### src/rtl/mem_arb_pkg.sv
// rtl/mem_arb_pkg.sv - shared types and constants for the data RAM arbiter
package mem_arb_pkg;

    typedef enum logic {
        IDLE   = 1'b0,
        ACCESS = 1'b1
    } arb_state_t;

    localparam logic PORT0 = 1'b0;
    localparam logic PORT1 = 1'b1;

    localparam int DEFAULT_MAX_BURST = 4;

endpackage

### src/rtl/ram_arbiter_rr_pick.sv
// rtl/ram_arbiter_rr_pick.sv - two-input round-robin picker
module rr_pick
    import mem_arb_pkg::*;
(
    input  logic [1:0] i_req,
    input  logic       i_last,
    output logic       o_winner,
    output logic       o_any
);

    // A lone requester wins; on a tie the port that was not served last wins.
    always_comb begin
        o_any    = |i_req;
        o_winner = PORT0;
        if (i_req == 2'b11) begin
            o_winner = ~i_last;
        end else if (i_req[1]) begin
            o_winner = PORT1;
        end
    end

endmodule

### src/rtl/ram_arbiter.sv
// rtl/ram_arbiter.sv - two-port round-robin arbiter and sequencer for the data RAM
module ram_arbiter
    import mem_arb_pkg::*;
#(
    parameter  int ADDR_DEPTH = 1024,
    parameter  int MAX_BURST  = DEFAULT_MAX_BURST,
    localparam int AW         = $clog2(ADDR_DEPTH)
) (
    input  logic          CLK,
    input  logic          RST,
    input  logic          req0,
    input  logic          req1,
    input  logic          we0,
    input  logic          we1,
    input  logic [AW-1:0] addr0,
    input  logic [AW-1:0] addr1,
    input  logic [31:0]   wdata0,
    input  logic [31:0]   wdata1,
    input  logic          lock0,
    input  logic          lock1,
    output logic          gnt0,
    output logic          gnt1,
    output logic          rvalid0,
    output logic          rvalid1,
    output logic [31:0]   rdata,
    output logic          MemWrite,
    output logic          MemRead,
    output logic [AW-1:0] address,
    output logic [31:0]   write_data,
    input  logic [31:0]   read_data
);

    localparam int             BW         = $clog2(MAX_BURST) + 1;
    localparam logic [BW-1:0]  BURST_LAST = BW'(MAX_BURST - 1);

    arb_state_t    r_state;
    logic          r_owner;
    logic          r_last;
    logic [BW-1:0] r_burst_cnt;
    logic [31:0]   r_rdata;
    logic          r_rvalid0;
    logic          r_rvalid1;

    logic          w_winner;
    logic          w_any;
    logic          w_req_own;
    logic          w_we_own;
    logic          w_lock_own;
    logic [AW-1:0] w_addr_own;
    logic [31:0]   w_wdata_own;
    logic          w_acc;

    rr_pick u_pick (
        .i_req    ({req1, req0}),
        .i_last   (r_last),
        .o_winner (w_winner),
        .o_any    (w_any)
    );

    // Select the current owner's request fields.
    always_comb begin
        w_req_own   = req0;
        w_we_own    = we0;
        w_lock_own  = lock0;
        w_addr_own  = addr0;
        w_wdata_own = wdata0;
        if (r_owner == PORT1) begin
            w_req_own   = req1;
            w_we_own    = we1;
            w_lock_own  = lock1;
            w_addr_own  = addr1;
            w_wdata_own = wdata1;
        end
    end

    // A RAM access happens only in ACCESS with the owner still requesting;
    // a dropped req in a locked continuation cycle suppresses the access.
    assign w_acc = (r_state == ACCESS) && w_req_own;

    // Grant and RAM drive decode from registered state and owner inputs.
    always_comb begin
        gnt0       = w_acc && (r_owner == PORT0);
        gnt1       = w_acc && (r_owner == PORT1);
        MemWrite   = w_acc && w_we_own;
        MemRead    = w_acc && !w_we_own;
        address    = w_acc ? w_addr_own  : '0;
        write_data = w_acc ? w_wdata_own : '0;
    end

    assign rdata   = r_rdata;
    assign rvalid0 = r_rvalid0;
    assign rvalid1 = r_rvalid1;

    // Arbitration FSM, burst counting and registered read return.
    always_ff @(posedge CLK or posedge RST) begin
        if (RST) begin
            r_state     <= IDLE;
            r_owner     <= PORT0;
            r_last      <= PORT1;
            r_burst_cnt <= '0;
            r_rdata     <= '0;
            r_rvalid0   <= 1'b0;
            r_rvalid1   <= 1'b0;
        end else begin
            r_rvalid0 <= 1'b0;
            r_rvalid1 <= 1'b0;
            case (r_state)
                IDLE: begin
                    if (w_any) begin
                        r_owner     <= w_winner;
                        r_burst_cnt <= '0;
                        r_state     <= ACCESS;
                    end
                end
                ACCESS: begin
                    if (!w_req_own) begin
                        r_state <= IDLE;
                    end else begin
                        r_last <= r_owner;
                        if (!w_we_own) begin
                            r_rdata <= read_data;
                            if (r_owner == PORT1) begin
                                r_rvalid1 <= 1'b1;
                            end else begin
                                r_rvalid0 <= 1'b1;
                            end
                        end
                        if (w_lock_own && (r_burst_cnt < BURST_LAST)) begin
                            r_burst_cnt <= r_burst_cnt + BW'(1);
                        end else begin
                            r_state <= IDLE;
                        end
                    end
                end
                default: r_state <= IDLE;
            endcase
        end
    end

endmodule

### config.mk
export PLATFORM = asap7
export DESIGN_NAME = ram_arbiter
export DESIGN_NICKNAME = d
export VERILOG_FILES = /design/src/rtl/mem_arb_pkg.sv /design/src/rtl/ram_arbiter_rr_pick.sv /design/src/rtl/ram_arbiter.sv
export SDC_FILE = /design/constraint.sdc
export NUM_CORES = 1
export LEC_CHECK = 0
export ABC_AREA = 1
export BUFFER_PORTS_ARGS = -buffer_cell BUFx2_ASAP7_75t_R
export CAP_MARGIN = 40
export CORE_ASPECT_RATIO = 2
export CORE_UTILIZATION = 46
export CORNER = WC
export CTS_CLUSTER_DIAMETER = 8
export CTS_CLUSTER_SIZE = 25
export DETAILED_ROUTE_END_ITERATION = 16
export PLACE_DENSITY = 0.81
export SLEW_MARGIN = 20
export SYNTH_ARGS = -nofsm -noshare
export SYNTH_HDL_FRONTEND = slang
export SYNTH_SLANG_ARGS = --single-unit
### constraint.sdc
# times in ps, capacitances in fF
create_clock -name CLK -period 542 [get_ports CLK]
set_clock_uncertainty 15 [all_clocks]
set_input_delay 81.3 -clock CLK [delete_from_list [all_inputs] [get_ports CLK]]
set_output_delay 81.3 -clock CLK [all_outputs]
set_load 2 [all_outputs]
* Yosys cells after proc, flatten, opt, wreduce, memory -nomap -nowiden
Index checks and enable logic that the tools add are counted.
Operators by class: reduce and logical (&&, ||, !) cells 12, multiplexer cells 25, bitwise logic cells 4, magnitude comparators 1, equality and inequality tests 4, add/sub/neg operators 1
Operators by type and width (number):
- $mux W32 | 2
- $mux W10 | 2
- $mux W1 | 16
- $mux W3 | 3
- $logic_and A1 B1 Y1 | 6
- $ne A2 B1 Y1 const B | 3
- $pmux W3 S2 | 1
- $reduce_and A3 Y1 | 2
- $not A1 Y1 | 4
- $reduce_and A2 Y1 | 2
- $add A3 B1 Y3 const B | 1
- $lt A3 B2 Y1 const B | 1
- $eq A2 B2 Y1 const B | 1
- $pmux W1 S2 | 1
- $reduce_or A2 Y1 | 1
- $logic_not A1 Y1 | 1
Word-level totals: output and inout port bits 80, logic and storage cells 54, input port bits 124, register bits after elaboration 40

* Depth between registers and ports, before layout
word-level depth 5, depth in mapped cells 8, depth with buffers taken out 6

* Modules after synthesis
Synthesis repeated with hierarchy kept, for this count alone.
Second synthesis, totals: cells, all modules 337, area, all modules 40.693 µm²
Modules (own cells, without submodules):
- ram_arbiter | cells each 334, instances 1, area each 40.430 µm², seq. area each 15.163 µm²
- rr_pick | cells each 3, instances 1, area each 0.262 µm², seq. area each 0.000 µm²

* Least setup slack after synthesis
OpenSTA, ideal clock, no wires.
path type flip-flop to output port, from reg r_owner, to out MemRead, buffers on the path 3, arrival 361.7 ps, slack 84.0 ps, cell stages (with the launch flop) 7, path through DFFASRHQNx1 -> BUFx3 -> AO21x2 -> NAND2x2 -> BUFx6f -> BUFx4f -> INVx1
On the way: word-level cells in the longest chain between the ends 3, elaborated cells between the ends (all ways) 5
RTL lines:
- start, declared | RTL line ram_arbiter.sv:37 | logic r_owner;
- start signal, assigned | RTL line ram_arbiter.sv:110 | r_owner <= w_winner;
- $mux W1 | RTL line ram_arbiter.sv:67 | if (r_owner == PORT1) begin
- $logic_and A1 B1 Y1 / $logic_not A1 Y1 (equally long branches)
- $logic_and A1 B1 Y1 * | RTL line ram_arbiter.sv:85 | MemRead = w_acc && !w_we_own;
- end, declared | RTL line ram_arbiter.sv:27 | output logic MemRead,
Every way passes the cells marked *; elsewhere a longest branch is shown, timed or not.

* Worst setup path in the final report
from reg r_owner, to out address[0]
On the way: word-level cells in the longest chain between the ends 3, elaborated cells between the ends (all ways) 4
RTL lines:
- $mux W1 | RTL line ram_arbiter.sv:67
- $logic_and A1 B1 Y1 | RTL line ram_arbiter.sv:78 | assign w_acc = (r_state == ACCESS) && w_req_own;
- $mux W10 * | RTL line ram_arbiter.sv:86 | address = w_acc ? w_addr_own : '0;
- end, declared | RTL line ram_arbiter.sv:28 | output logic [AW-1:0] address,
Marks and branches as above.

==> summary.md <==
| Metric | Value |
|---|---|
| Status | `finished clean` |
| Starting density of the core | `47.3%` |
| # diodes | `0` |
| FF-to-FF Start | `r_owner` |
| Final Util | `68.6%` |
| M4 Routed Length | `156 um` |
| H-tree depth | `2` |
| Routed WL | `1.09 mm` |
| DIE HEIGHT | `15.7 um` |
| IO buf count | `203` |
| First-pass GRT wire length | `1.73 mm` |
| Rel. slew slack | `34.4%` |
| Maximum clock rate | `1910 MHz` |
| Final worst setup slack | `19.1 ps` |
| Congestion Overflow GR | `0` |
| Largest area contributor in the netlist | `DFFASRHQNx1` |
| Clk slew on worst S/H paths | `34 ps` |
| Post-Synthesis Cell Area | `43.4 sq um` |
| Syn Inst Count | `365` |
| Synth warn | `1` |
| GPL Wtd Cong | `0.573` |
| Sink Count | `40` |
| #FFs+latches synth | `40` |
| Max layer used | `M5` |
| DRC | `0` |
| Share of cells above drive strength 1 | `56.3%` |
| Placed Cells | `697` |
| Top cell type's share of synthesized area | `34.9%` |
| Core box area | `91.9 sq um` |
| Die area | `140 sq um` |
| Layout Nets | `733` |
| Minimum clock period | `523 ps` |
| CP Class | `register to primary output` |
| Worst-skew pair later-pin latency | `80 ps` |
| Largest net degree at the start of global routing | `46` |
| Wl on M2 | `335 um` |
| Hold Path Sink | `rdata[21]` |
| Max clock buf depth | `2` |
| Vias in the first global route | `3845` |
| I/O pins | `204` |
| WP data required | `446 ps` |
| Final number of hold-violating endpoints | `0` |
| Flop2flop setup slack | `109 ps` |
| HPWL after DPL | `939 um` |
| Cell Rows | `50` |
| Total power | `0.000500 W` |
| Syn avg cell area | `0.119 sq um` |
| Unrepaired setup endpoints after global routing | `yes` |
| Hold path start | `read_data[21]` |
| Worst r2r path cells | `7` |
| CTS root buf | `BUFx4` |
| Hold Crit Class | `input pin to register` |
| Final period util | `96.5%` |
| Most common cell after layout, fill and taps aside | `BUFx2` |
| Max Cap Viol | `0` |
| Pwr dens | `7940 nW/um^2` |
| Worst-path fanout max | `45` |
| Final setup fails | `0` |
| M3 wire length | `512 um` |
| Syn-to-layout area delta | `45.1%` |
| Non-Filler Instances | `709` |
| Wire per inst | `1.54 um` |
| TritonCTS clock tree | `done` |
| CP startpoint kind | `register` |
| Unique masters post-synth | `24` |
| Static Leak | `707 nW` |
| Worst slew pin tran | `210 ps` |
| Via density | `5.27` |
| CTS Buf Count | `5` |
| Crit Reg-Reg Endpoint | `rdata[7]` |
| Crit. End Element | `primary output` |
| First-pass DRT Iterations | `3` |
| Sequential share of the synthesized area | `34.9%` |
| Via count | `3737` |
| Die width | `8.87 um` |
| Aggregate global-route resource usage | `9.64%` |
| Iteration-0 DRC Markers | `55` |
| Final ANT Viol Nets | `0` |
| Final Max Slew Viols | `0` |
| Worst Path Arrival | `427 ps` |
| VDD IR max | `1970 uV` |
| Hold Path Stages | `3` |
| Setup WS pre-CTS | `61.7 ps` |
| Most frequent cells in the layout | `BUFx2 (213), AND2x2 (87), INVx1 (75)` |
| Largest cells by area after synthesis | `DFFASRHQNx1 (35%), AND2x2 (18%), OAI21x1 (9.7%), AO21x1 (8.7%), INVx1 (7.7%)` |
-- sequential cells by signal, indices dropped and copies added, names as in the netlist --
name	flops
r_burst_cnt	3
r_last	1
r_owner	1
r_state	1
rdata	32
rvalid0	1
rvalid1	1
-- cell usage after synthesis, drive strengths merged --
cell and instances:
AND2 87, AO21 44, BUF 20, NOR2 6, TIEHI 1, AOI21 5
NAND3 2, AND3 1, NOR3 1, OA211 1, DFFASRHQN 40, NAND2 39
OA21 3, INV 79, OAI21 36
-- how the worst max path moves through the flow --
stage,from,end,slack (ps),depth (start not counted)
final,r_owner,address[0],19,6
after detailed placement,r_owner,MemWrite,62,6
after global placement,r_owner,MemWrite,67,6
after global routing,r_owner,MemWrite,-3,6
after CTS,r_owner,address[0],8,6
after floorplan,r_owner,MemRead,84,6
-- what timing repair did --
action,CTS,global route
cloned,0,0
hold endpoints to repair,1,0
resized for setup,1,1
setup endpoints to repair,43,43
hold buffers,1,0
setup buffers,4,0
-- kinds of logic after synthesis --
group / count (synthesis) / share of synthesized area (%)
flops: 40 / 34.9
compound gates: 89 / 20.9
simple gates: 136 / 31.2
buf+inv: 99 / 12.9
other cells: 1 / 0.101
-- metal layers --
metal	global-route usage (%)	vias up
M7	0	-
M6	0	0
M5	5.12	0
M4	4.03	75
M3	20.0	268
M2	18.0	1861
M1	-	1533
-- worst max-delay path, cell delays in order (launching register included) --
cell,delay [ps]
DFFASRHQNx1,106
BUFx3,44
INVx4,15
BUFx4f,69
AO21x1,43
AND2x2,31
BUFx2,31
-- layout make-up --
| class | instances | area [sq um] |
|---|---|---|
| Sequential cell | 40 | 15.2 |
| Inverter | 79 | 3.57 |
| Clock buffer | 7 | 0.787 |
| Tie cell | 40 | 1.75 |
| Timing Repair Buffer | 218 | 16.2 |
| Tap cell | 100 | 2.92 |
| Multi-Input combinational cell | 225 | 22.6 |
| Fill cell | 549 | 28.8 |
-- through the flow --
step	cell area [sq um]	hold slack [ps]	TNS [ps]
6_report	63.0	7.23	0
5_1_grt	63.0	2.67	-2.96
4_1_cts	63.0	4.73	0
3_5_place_dp	61.8	73.0	0
3_3_place_gp	61.8	67.4	0
2_1_floorplan	45.1	59.6	0
-- where the power goes --
group	internal, W	total, W	leakage, nW	switching, W
clock	0.0000205	0.0000409	13.4	0.0000204
sequential	0.000106	0.000117	88.7	0.0000110
combinational	0.000160	0.000343	605	0.000182
Power figures use the tool's default switching activity.
